--- src/rtl/seq_add_pkg.sv ---
// rtl/seq_add_pkg.sv - shared FSM encoding and slice width for the sequential adder
package seq_add_pkg;

  localparam int SLICE_W = 2;

  localparam logic [1:0] ST_IDLE = 2'd0;
  localparam logic [1:0] ST_RUN  = 2'd1;
  localparam logic [1:0] ST_DONE = 2'd2;

endpackage

--- src/rtl/add2_slice.sv ---
// rtl/add2_slice.sv - combinational 2-bit adder slice with carry-in and carry-out
module add2_slice
  import seq_add_pkg::*;
(
  input  logic [SLICE_W-1:0] a,
  input  logic [SLICE_W-1:0] b,
  input  logic               cin,
  output logic [SLICE_W-1:0] s,
  output logic               cout
);

  logic [SLICE_W:0] total;

  assign total = {1'b0, a} + {1'b0, b} + {{SLICE_W{1'b0}}, cin};
  assign s     = total[SLICE_W-1:0];
  assign cout  = total[SLICE_W];

endmodule

--- src/rtl/seq_add_ctrl.sv ---
// rtl/seq_add_ctrl.sv - WIDTH-bit adder built from one time-shared 2-bit slice, LSB first
// Optional subtract mode and sub port enabled by defining SEQ_ADD_SUB_EN.
module seq_add_ctrl
  import seq_add_pkg::*;
#(
  parameter int WIDTH = 8
) (
  input  logic             clk,
  input  logic             rst_n,
  input  logic             start,
  input  logic [WIDTH-1:0] a,
  input  logic [WIDTH-1:0] b,
`ifdef SEQ_ADD_SUB_EN
  input  logic             sub,
`endif
  output logic             busy,
  output logic             done,
  output logic [WIDTH-1:0] sum,
  output logic             cout,
  output logic             ovf
);

  localparam int STEPS = WIDTH / SLICE_W;
  localparam int IDXW  = (STEPS > 1) ? $clog2(STEPS) : 1;
  localparam int BW    = IDXW + 1;

  logic [1:0]         state;
  logic [IDXW-1:0]    idx;
  logic               carry;
  logic [WIDTH-1:0]   a_q;
  logic [WIDTH-1:0]   b_q;
  logic [WIDTH-1:0]   b_eff;
  logic               carry_init;
  logic [BW-1:0]      base;
  logic               last;
  logic [SLICE_W-1:0] sl_a;
  logic [SLICE_W-1:0] sl_b;
  logic [SLICE_W-1:0] sl_s;
  logic               sl_c;

  // Subtraction is A + ~B + 1, so the inversion and the +1 are folded in at accept time.
`ifdef SEQ_ADD_SUB_EN
  assign b_eff      = sub ? ~b : b;
  assign carry_init = sub;
`else
  assign b_eff      = b;
  assign carry_init = 1'b0;
`endif

  assign base = {idx, 1'b0};
  assign last = (idx == IDXW'(STEPS - 1));
  assign sl_a = a_q[base +: SLICE_W];
  assign sl_b = b_q[base +: SLICE_W];

  add2_slice u_slice (
    .a    (sl_a),
    .b    (sl_b),
    .cin  (carry),
    .s    (sl_s),
    .cout (sl_c)
  );

  assign busy = (state == ST_RUN);
  assign done = (state == ST_DONE);

  always_ff @(posedge clk or negedge rst_n) begin
    if (!rst_n) begin
      state <= ST_IDLE;
      idx   <= '0;
      carry <= 1'b0;
      a_q   <= '0;
      b_q   <= '0;
      sum   <= '0;
      cout  <= 1'b0;
      ovf   <= 1'b0;
    end else begin
      case (state)
        ST_IDLE: begin
          if (start) begin
            a_q   <= a;
            b_q   <= b_eff;
            sum   <= '0;
            cout  <= 1'b0;
            ovf   <= 1'b0;
            idx   <= '0;
            carry <= carry_init;
            state <= ST_RUN;
          end
        end
        ST_RUN: begin
          sum[base +: SLICE_W] <= sl_s;
          carry                <= sl_c;
          idx                  <= idx + IDXW'(1);
          if (last) begin
            // Overflow: operands agree in sign but the result's sign differs.
            cout  <= sl_c;
            ovf   <= (a_q[WIDTH-1] == b_q[WIDTH-1]) && (sl_s[SLICE_W-1] != a_q[WIDTH-1]);
            idx   <= '0;
            state <= ST_DONE;
          end
        end
        ST_DONE: state <= ST_IDLE;
        default: state <= ST_IDLE;
      endcase
    end
  end

endmodule

--- config.mk ---
export PLATFORM = ihp-sg13g2
export DESIGN_NAME = seq_add_ctrl
export DESIGN_NICKNAME = d
export VERILOG_FILES = /design/src/rtl/seq_add_pkg.sv /design/src/rtl/add2_slice.sv /design/src/rtl/seq_add_ctrl.sv
export SDC_FILE = /design/constraint.sdc
export NUM_CORES = 1
export LEC_CHECK = 0
export ABC_AREA = 1
export BUFFER_PORTS_ARGS = -buffer_cell sg13g2_buf_2
export CORE_ASPECT_RATIO = 1.25
export CORE_MARGIN = 17
export CORE_UTILIZATION = 35
export DETAILED_ROUTE_END_ITERATION = 8
export HOLD_SLACK_MARGIN = 0.03
export PLACE_DENSITY = 0.6
export SLEW_MARGIN = 20
export SYNTH_ARGS = -nofsm -noshare
export SYNTH_HDL_FRONTEND = slang
export SYNTH_HIERARCHICAL = 1
export SYNTH_SLANG_ARGS = --single-unit
export TNS_END_PERCENT = 5
--- constraint.sdc ---
create_clock -name clk -period 1 [get_ports clk]
set_input_delay 0.1 -clock clk [delete_from_list [all_inputs] [get_ports clk]]
set_output_delay 0.1 -clock clk [all_outputs]
set_load 0.05 [all_outputs]
==> results of run 1 <==
==> flip-flops by register name (all words and copies together) (netlist names) <==
signal and count:
state 2, a_q 8, sum 8, carry 1, cout 1, ovf 1
idx 2, b_q 8
==> power breakdown <==
group | switching, W | internal, W
clock | 0.000305 | 0.000387
sequential | 0.000224 | 0.00241
combinational | 0.00138 | 0.000868
total | 0.00191 | 0.00367
==> final timing paths <==
path | endpoint | cells after the start | start | slack (ns)
setup reg to reg | ovf$_DFFE_PN0P_ | 13 | idx[1]$_DFFE_PN0P_ | -0.20
min in group asynchronous | idx[1]$_DFFE_PN0P_ | 1 | rst_n | 0.10
hold reg to reg | sum[7]$_DFFE_PN0P_ | 2 | sum[7]$_DFFE_PN0P_ | 0.29
setup / recovery | ovf$_DFFE_PN0P_ | 13 | idx[1]$_DFFE_PN0P_ | -0.20
hold / removal | a_q[1]$_DFFE_PN0P_ | 3 | a[1] | 0.05
max in group asynchronous | idx[0]$_DFFE_PN0P_ | 2 | rst_n | 0.57
==> worst max-delay path, cell delays in order, from the launching register on <==
cell and delay (ns):
dfrbpq_2 0.22, inv_2 0.04, nor2_2 0.11, a21oi_1 0.11, nand2_2 0.06, nor2_2 0.04, o21ai_1 0.13, nand2_2 0.08
nand2_2 0.04, buf_1 0.08, nand2_2 0.05, nand2_2 0.04, nand2_2 0.04, nand2_1 0.04
==> metrics by stage <==
| step | utilization | total power [W] | hold slack, ns |
|---|---|---|---|
| CTS | 0.459 | 0.00553 | 0.0364 |
| floorplan | - | 0.00410 | 0.197 |
| finish | 0.465 | 0.00558 | 0.0478 |
| global placement | 0.433 | 0.00478 | 0.274 |
| detailed placement | 0.433 | 0.00480 | 0.275 |
| global route | 0.465 | 0.00600 | 0.0312 |
==> cell type report <==
class                           count  area [µm²]
Fill cell                         463        3980
Sequential cell                    31        1520
Multi-Input combinational cell    120        1060
Timing Repair Buffer               65         535
Inverter                           28         171
Clock buffer                       14         167
Clock inverter                      1        5.44
==> synthesized netlist by cell type <==
library cell and n:
a21oi_1 6, a22oi_1 4, buf_1 2, buf_4 2
dfrbpq_1 31, inv_1 25, inv_2 1, inv_4 2
nand2_1 57, nand2_2 4, nand3_1 8, nor2_1 6
nor2_2 8, nor2b_1 4, nor2b_2 1, o21ai_1 20
xnor2_1 1, xor2_1 1
==> cells by family (layout without fill, tap and decap cells) <==
kind of cell           Yosys count  after routing  synth area share
XOR/XNOR                         2              2            0.0106
AND/OR/NAND/NOR                 88             88             0.258
AO/OA/AOI/OAI                   30             30             0.102
buffers and inverters           32            108            0.0760
flip-flops                      31             31             0.553
==> timing repair <==
action	4_1_cts	5_1_grt
setup endpoints to repair	12	12
resized for setup	1	9
endpoints found under the hold margin	0	1
hold buffers	0	1
pin swaps	5	8
setup buffers	2	0
==> per-layer routing <==
| metal | GRT usage | vias to the layer above |
|---|---|---|
| Metal5 | 0 | - |
| Metal3 | 0.0787 | 6 |
| Metal4 | 0 | 0 |
| Metal2 | 0.132 | 555 |
| Metal1 | - | 744 |
==> run summary, run 1 <==
status -> complete, but fails checks
failing checks -> negative setup slack
most frequent cells in the layout -> nand2_1 (47), buf_1 (39), buf_2 (30)
Starting Density -> 0.369
first-pass GRT wire length -> 8090 µm
Num CTS Buffers -> 9
non-filler cells, final -> 259
drt total wl -> 5030 µm
nets@finish -> 274
Setup Viol. Count Final -> 12
synthesized instance count -> 183
total overflow reported by the global router -> 0
post-synthesis cell type count -> 18
Power Density -> 1610 mW/mm²
Worst Path Arrival -> 1.31 ns
top routing layer in use -> Metal4
Routed Metal2 length -> 2860 µm
Worst Path Max Fanout -> 5
gr usage total -> 0.0512
IO Count -> 31
share of the synthesized area in the top cell type -> 0.553
cell taking the most area after synthesis -> dfrbpq_1
number of global-route vias before repair -> 1351
Max H-tree Level -> 3
fin crit share -> 1.20
largest net degree at the start of global routing -> 9
CTS Buffer Depth -> 2
Pleak -> 264 nW
Buffers on Ports -> 30
HPWL Detailed -> 3800 µm
commonest non-fill, non-tap cell in the layout -> nand2_1
most area-consuming cells after synthesis -> dfrbpq_1 (55%), nand2_1 (15%), o21ai_1 (6.6%), inv_1 (5.0%), nor2_2 (3.2%)
core footprint -> 0.00744 mm²
synthesized area per cell -> 15.0 µm²
Antenna Cells -> 0
CTS tree -> done
std cell rows -> 25
max-fanout violation count -> 0
Die Ht -> 133 µm
Layout area overhead -> 26.0%
Slew Limit Headroom -> 0.896
final worst slack -> -0.197 ns
Max Fclk -> 835 MHz
n_taps -> 0
layout cell share with drive strength beyond 1 -> 0.274
die boundary width -> 113 µm
fin crit period -> 1.20 ns
post-route clock skew -> 0.00467 ns
gpl congestion -> 0.479
antenna violations before repair -> 0
WS Path Type -> register to register
Slew @ Worst Pin -> 0.260 ns
WP data required -> 1.11 ns
Placed Instance Area -> 0.00322 mm²
number of vias per cell -> 5.04
cell area after layout -> 0.00346 mm²
Metal4 WL -> 37 µm
Yosys warning total -> 4
Seq/Total Area, Yosys -> 0.553
DR WL Metal3 -> 2140 µm
Clock Latency Late Sink -> 0.22 ns
die area -> 0.0151 mm²
FF+latch count, synth -> 31
clock sinks -> 31
RSZ-0062 raised after global routing -> yes
Detailed Routing Iterations Pass 1 -> 4
clk root buf -> buf_4
setup_tns -> -1.97 ns
Worst-path clk slew -> 0.04 ns
First DRT Iteration DRCs -> 70
maximum VDD drop -> 9.46 mV
mapped cell area -> 0.00275 mm²
placed cell count -> 241
Slew Viols, Final -> 0
drt wl/cell -> 19.4 µm
critical path endpoint category -> register
max cap viols -> 0
remaining antenna violation count after routing -> 0
# DRC -> 0
final hold viol count -> 0
routed vias -> 1305
syn nets -> 202
Worst Hold Class -> input pin to register
Place WS -> -0.174 ns
crit path launch type -> register
Note: power is estimated with default switching activity, not from simulation.
==> run 2, diff against run 1 <==
- REMOVE_ABC_BUFFERS: unset -> 1
==> run summary, run 2 (same netlist as run 1, synthesis figures left out) <==
Placed Instance Area -> 0.00326 mm² (was 0.00322 mm²)
std cell rows -> 25 (unchanged)
max-fanout violation count -> 0 (unchanged)
CP peak stage delay -> 0.23 ns (was 0.22 ns)
gpl congestion -> 0.488 (was 0.479)
core footprint -> 0.00744 mm² (unchanged)
clk root buf -> buf_4 (unchanged)
worst path bufs/invs -> 3 (was 2)
Slew @ Worst Pin -> 0.244 ns (was 0.260 ns)
GRT Max-Usage Layer -> Metal2 (unchanged)
area of the multi-input gates -> 0.00109 mm² (was 0.00106 mm²)
Slew Limit Headroom -> 0.903 (was 0.896)
final worst slack -> -0.237 ns (was -0.197 ns)
crit path cell chain -> inv_2 -> nor2_2 -> a22oi_1 -> nand2_2 -> nor2_2 -> o21ai_1 -> buf_1 -> buf_2 -> nand2_2 -> nand2_2 -> nand3_1 -> nand2_1 (was inv_2 -> nor2_2 -> a21oi_1 -> nand2_2 -> nor2_2 -> o21ai_1 -> nand2_2 -> nand2_2 -> buf_1 -> nand2_2 -> nand2_2 -> nand2_2 -> nand2_1)
Worst Path Arrival -> 1.34 ns (was 1.31 ns)
crit path max-delay cell type -> dfrbpq_2 (unchanged)
HPWL Detailed -> 3750 µm (was 3800 µm)
number of global-route vias before repair -> 1359 (was 1351)
commonest non-fill, non-tap cell in the layout -> nand2_1 (unchanged)
fin crit period -> 1.24 ns (was 1.20 ns)
global routing usage on Metal3 -> 0.0770 (was 0.0787)
Max H-tree Level -> 3 (unchanged)
# DRC -> 0 (unchanged)
Reg area -> 0.00152 mm² (unchanged)
WP data required -> 1.11 ns (about the same)
post-route clock skew -> 0.00414 ns (was 0.00467 ns)
Slew Viols, Final -> 0 (unchanged)
largest net degree at the start of global routing -> 9 (unchanged)
Die Ht -> 133 µm (unchanged)
global-route Metal2 utilization -> 0.124 (was 0.132)
setup_tns -> -2.46 ns (was -1.97 ns)
Worst Path Max Fanout -> 5 (unchanged)
Detailed Routing Iterations Pass 1 -> 4 (unchanged)
Starting Density -> 0.369 (unchanged)
routed vias -> 1318 (was 1305)
clock sinks -> 31 (unchanged)
cell area after layout -> 0.00354 mm² (was 0.00346 mm²)
Clock Latency Late Sink -> 0.22 ns (about the same)
Largest delay share family, worst path -> simple AND/OR/NAND/NOR gates (unchanged)
die area -> 0.0151 mm² (unchanged)
Max Fclk -> 808 MHz (was 835 MHz)
WS Path Type -> register to register (unchanged)
number of vias per cell -> 5.01 (was 5.04)
fin crit share -> 1.24 (was 1.20)
drt wl/cell -> 18.6 µm (was 19.4 µm)
max cap viols -> 0 (unchanged)
layout cell share with drive strength beyond 1 -> 0.316 (was 0.274)
critical path endpoint category -> register (unchanged)
Worst Hold Class -> input pin to register (unchanged)
IO Count -> 31 (unchanged)
crit path launch type -> register (unchanged)
final hold viol count -> 0 (unchanged)
Pleak -> 257 nW (was 264 nW)
First DRT Iteration DRCs -> 68 (was 70)
failing checks -> negative setup slack (unchanged)
total overflow reported by the global router -> 0 (unchanged)
Setup Viol. Count Final -> 11 (was 12)
top flop regs -> a_q (8), b_q (8), sum (8) (unchanged)
Power Density -> 1580 mW/mm² (was 1610 mW/mm²)
die boundary width -> 113 µm (unchanged)
first-pass GRT wire length -> 7930 µm (was 8090 µm)
CTS tree -> done (unchanged)
Worst-path clk slew -> 0.04 ns (about the same)
Metal4 GRT Util -> 0 (unchanged)
n_taps -> 0 (unchanged)
most frequent CP cell -> nand2_2 (unchanged)
maximum VDD drop -> 17.9 mV (was 9.46 mV)
Buffers on Ports -> 30 (unchanged)
gr usage total -> 0.0491 (was 0.0512)
drt total wl -> 4900 µm (was 5030 µm)
Num CTS Buffers -> 9 (unchanged)
antenna violations before repair -> 0 (unchanged)
status -> complete, but fails checks (unchanged)
Antenna Cells -> 0 (unchanged)
nets@finish -> 283 (was 274)
RSZ-0062 raised after global routing -> yes (unchanged)
Layout area overhead -> 29.0% (was 26.0%)
FILL cells -> 475 (was 463)
remaining antenna violation count after routing -> 0 (unchanged)
CTS Buffer Depth -> 2 (unchanged)
most frequent cells in the layout -> nand2_1 (43), buf_1 (38), buf_2 (33) (was nand2_1 (47), buf_1 (39), buf_2 (30))
-- run 2: per-layer routing --
layer   up-vias  wire, µm  part of all wire
Metal2      542      2730              0.56
Metal1      761         -                 -
Metal4        2        93             0.019
Metal5        -         2           0.00041
Metal3       13      2080              0.42
-- run 2: layout make-up --
type / instances / area share
clock inverter: 1 / 0.00154
sequential: 31 / 0.430
multi-input combinational: 120 / 0.307
timing repair buffer: 74 / 0.176
clock buffer: 9 / 0.0369
inverter: 28 / 0.0487
-- run 2: worst register-to-register path, stage by stage (launching register included) --
cell and delay (ns):
dfrbpq_2 0.23, inv_2 0.04, nor2_2 0.13, a22oi_1 0.10, nand2_2 0.06, nor2_2 0.05, o21ai_1 0.13, buf_1 0.10
buf_2 0.07, nand2_2 0.05, nand2_2 0.04, nand3_1 0.08, nand2_1 0.04
-- run 2: worst paths after layout --
check / startpoint / endpoint / slack (ns) / depth (start not counted)
max in group asynchronous: rst_n / a_q[4]$_DFFE_PN0P_ / 0.58 / 2
max: idx[1]$_DFFE_PN0P_ / cout$_DFFE_PN0P_ / -0.24 / 12
max reg2reg: idx[1]$_DFFE_PN0P_ / cout$_DFFE_PN0P_ / -0.24 / 12
min reg2reg: sum[6]$_DFFE_PN0P_ / sum[6]$_DFFE_PN0P_ / 0.29 / 2
min in group asynchronous: rst_n / sum[4]$_DFFE_PN0P_ / 0.11 / 1
min: b[6] / b_q[6]$_DFFE_PN0P_ / 0.05 / 3
-- run 2: repair_timing --
action	CTS	global route
setup endpoints to repair	11	12
setup buffers	2	2
endpoints found under the hold margin	0	2
hold buffers	0	2
pin swaps	9	17
gates resized for setup	8	17
-- run 2: through the flow --
step	setup WS, ns	util	hold WS, ns	total power [W]	instances
2_1_floorplan	-0.157	-	0.197	0.00400	179
3_3_place_gp	-0.280	0.438	0.274	0.00473	247
3_5_place_dp	-0.291	0.438	0.276	0.00476	247
4_1_cts	-0.217	0.462	0.0372	0.00549	259
5_1_grt	-0.348	0.476	0.0341	0.00601	263
6_report	-0.237	0.476	0.0466	0.00561	263
-- run 2: report_power, final --
group | switching, W | internal (W)
combinational | 0.00144 | 0.000943
clock | 0.000285 | 0.000331
sequential | 0.000203 | 0.00242
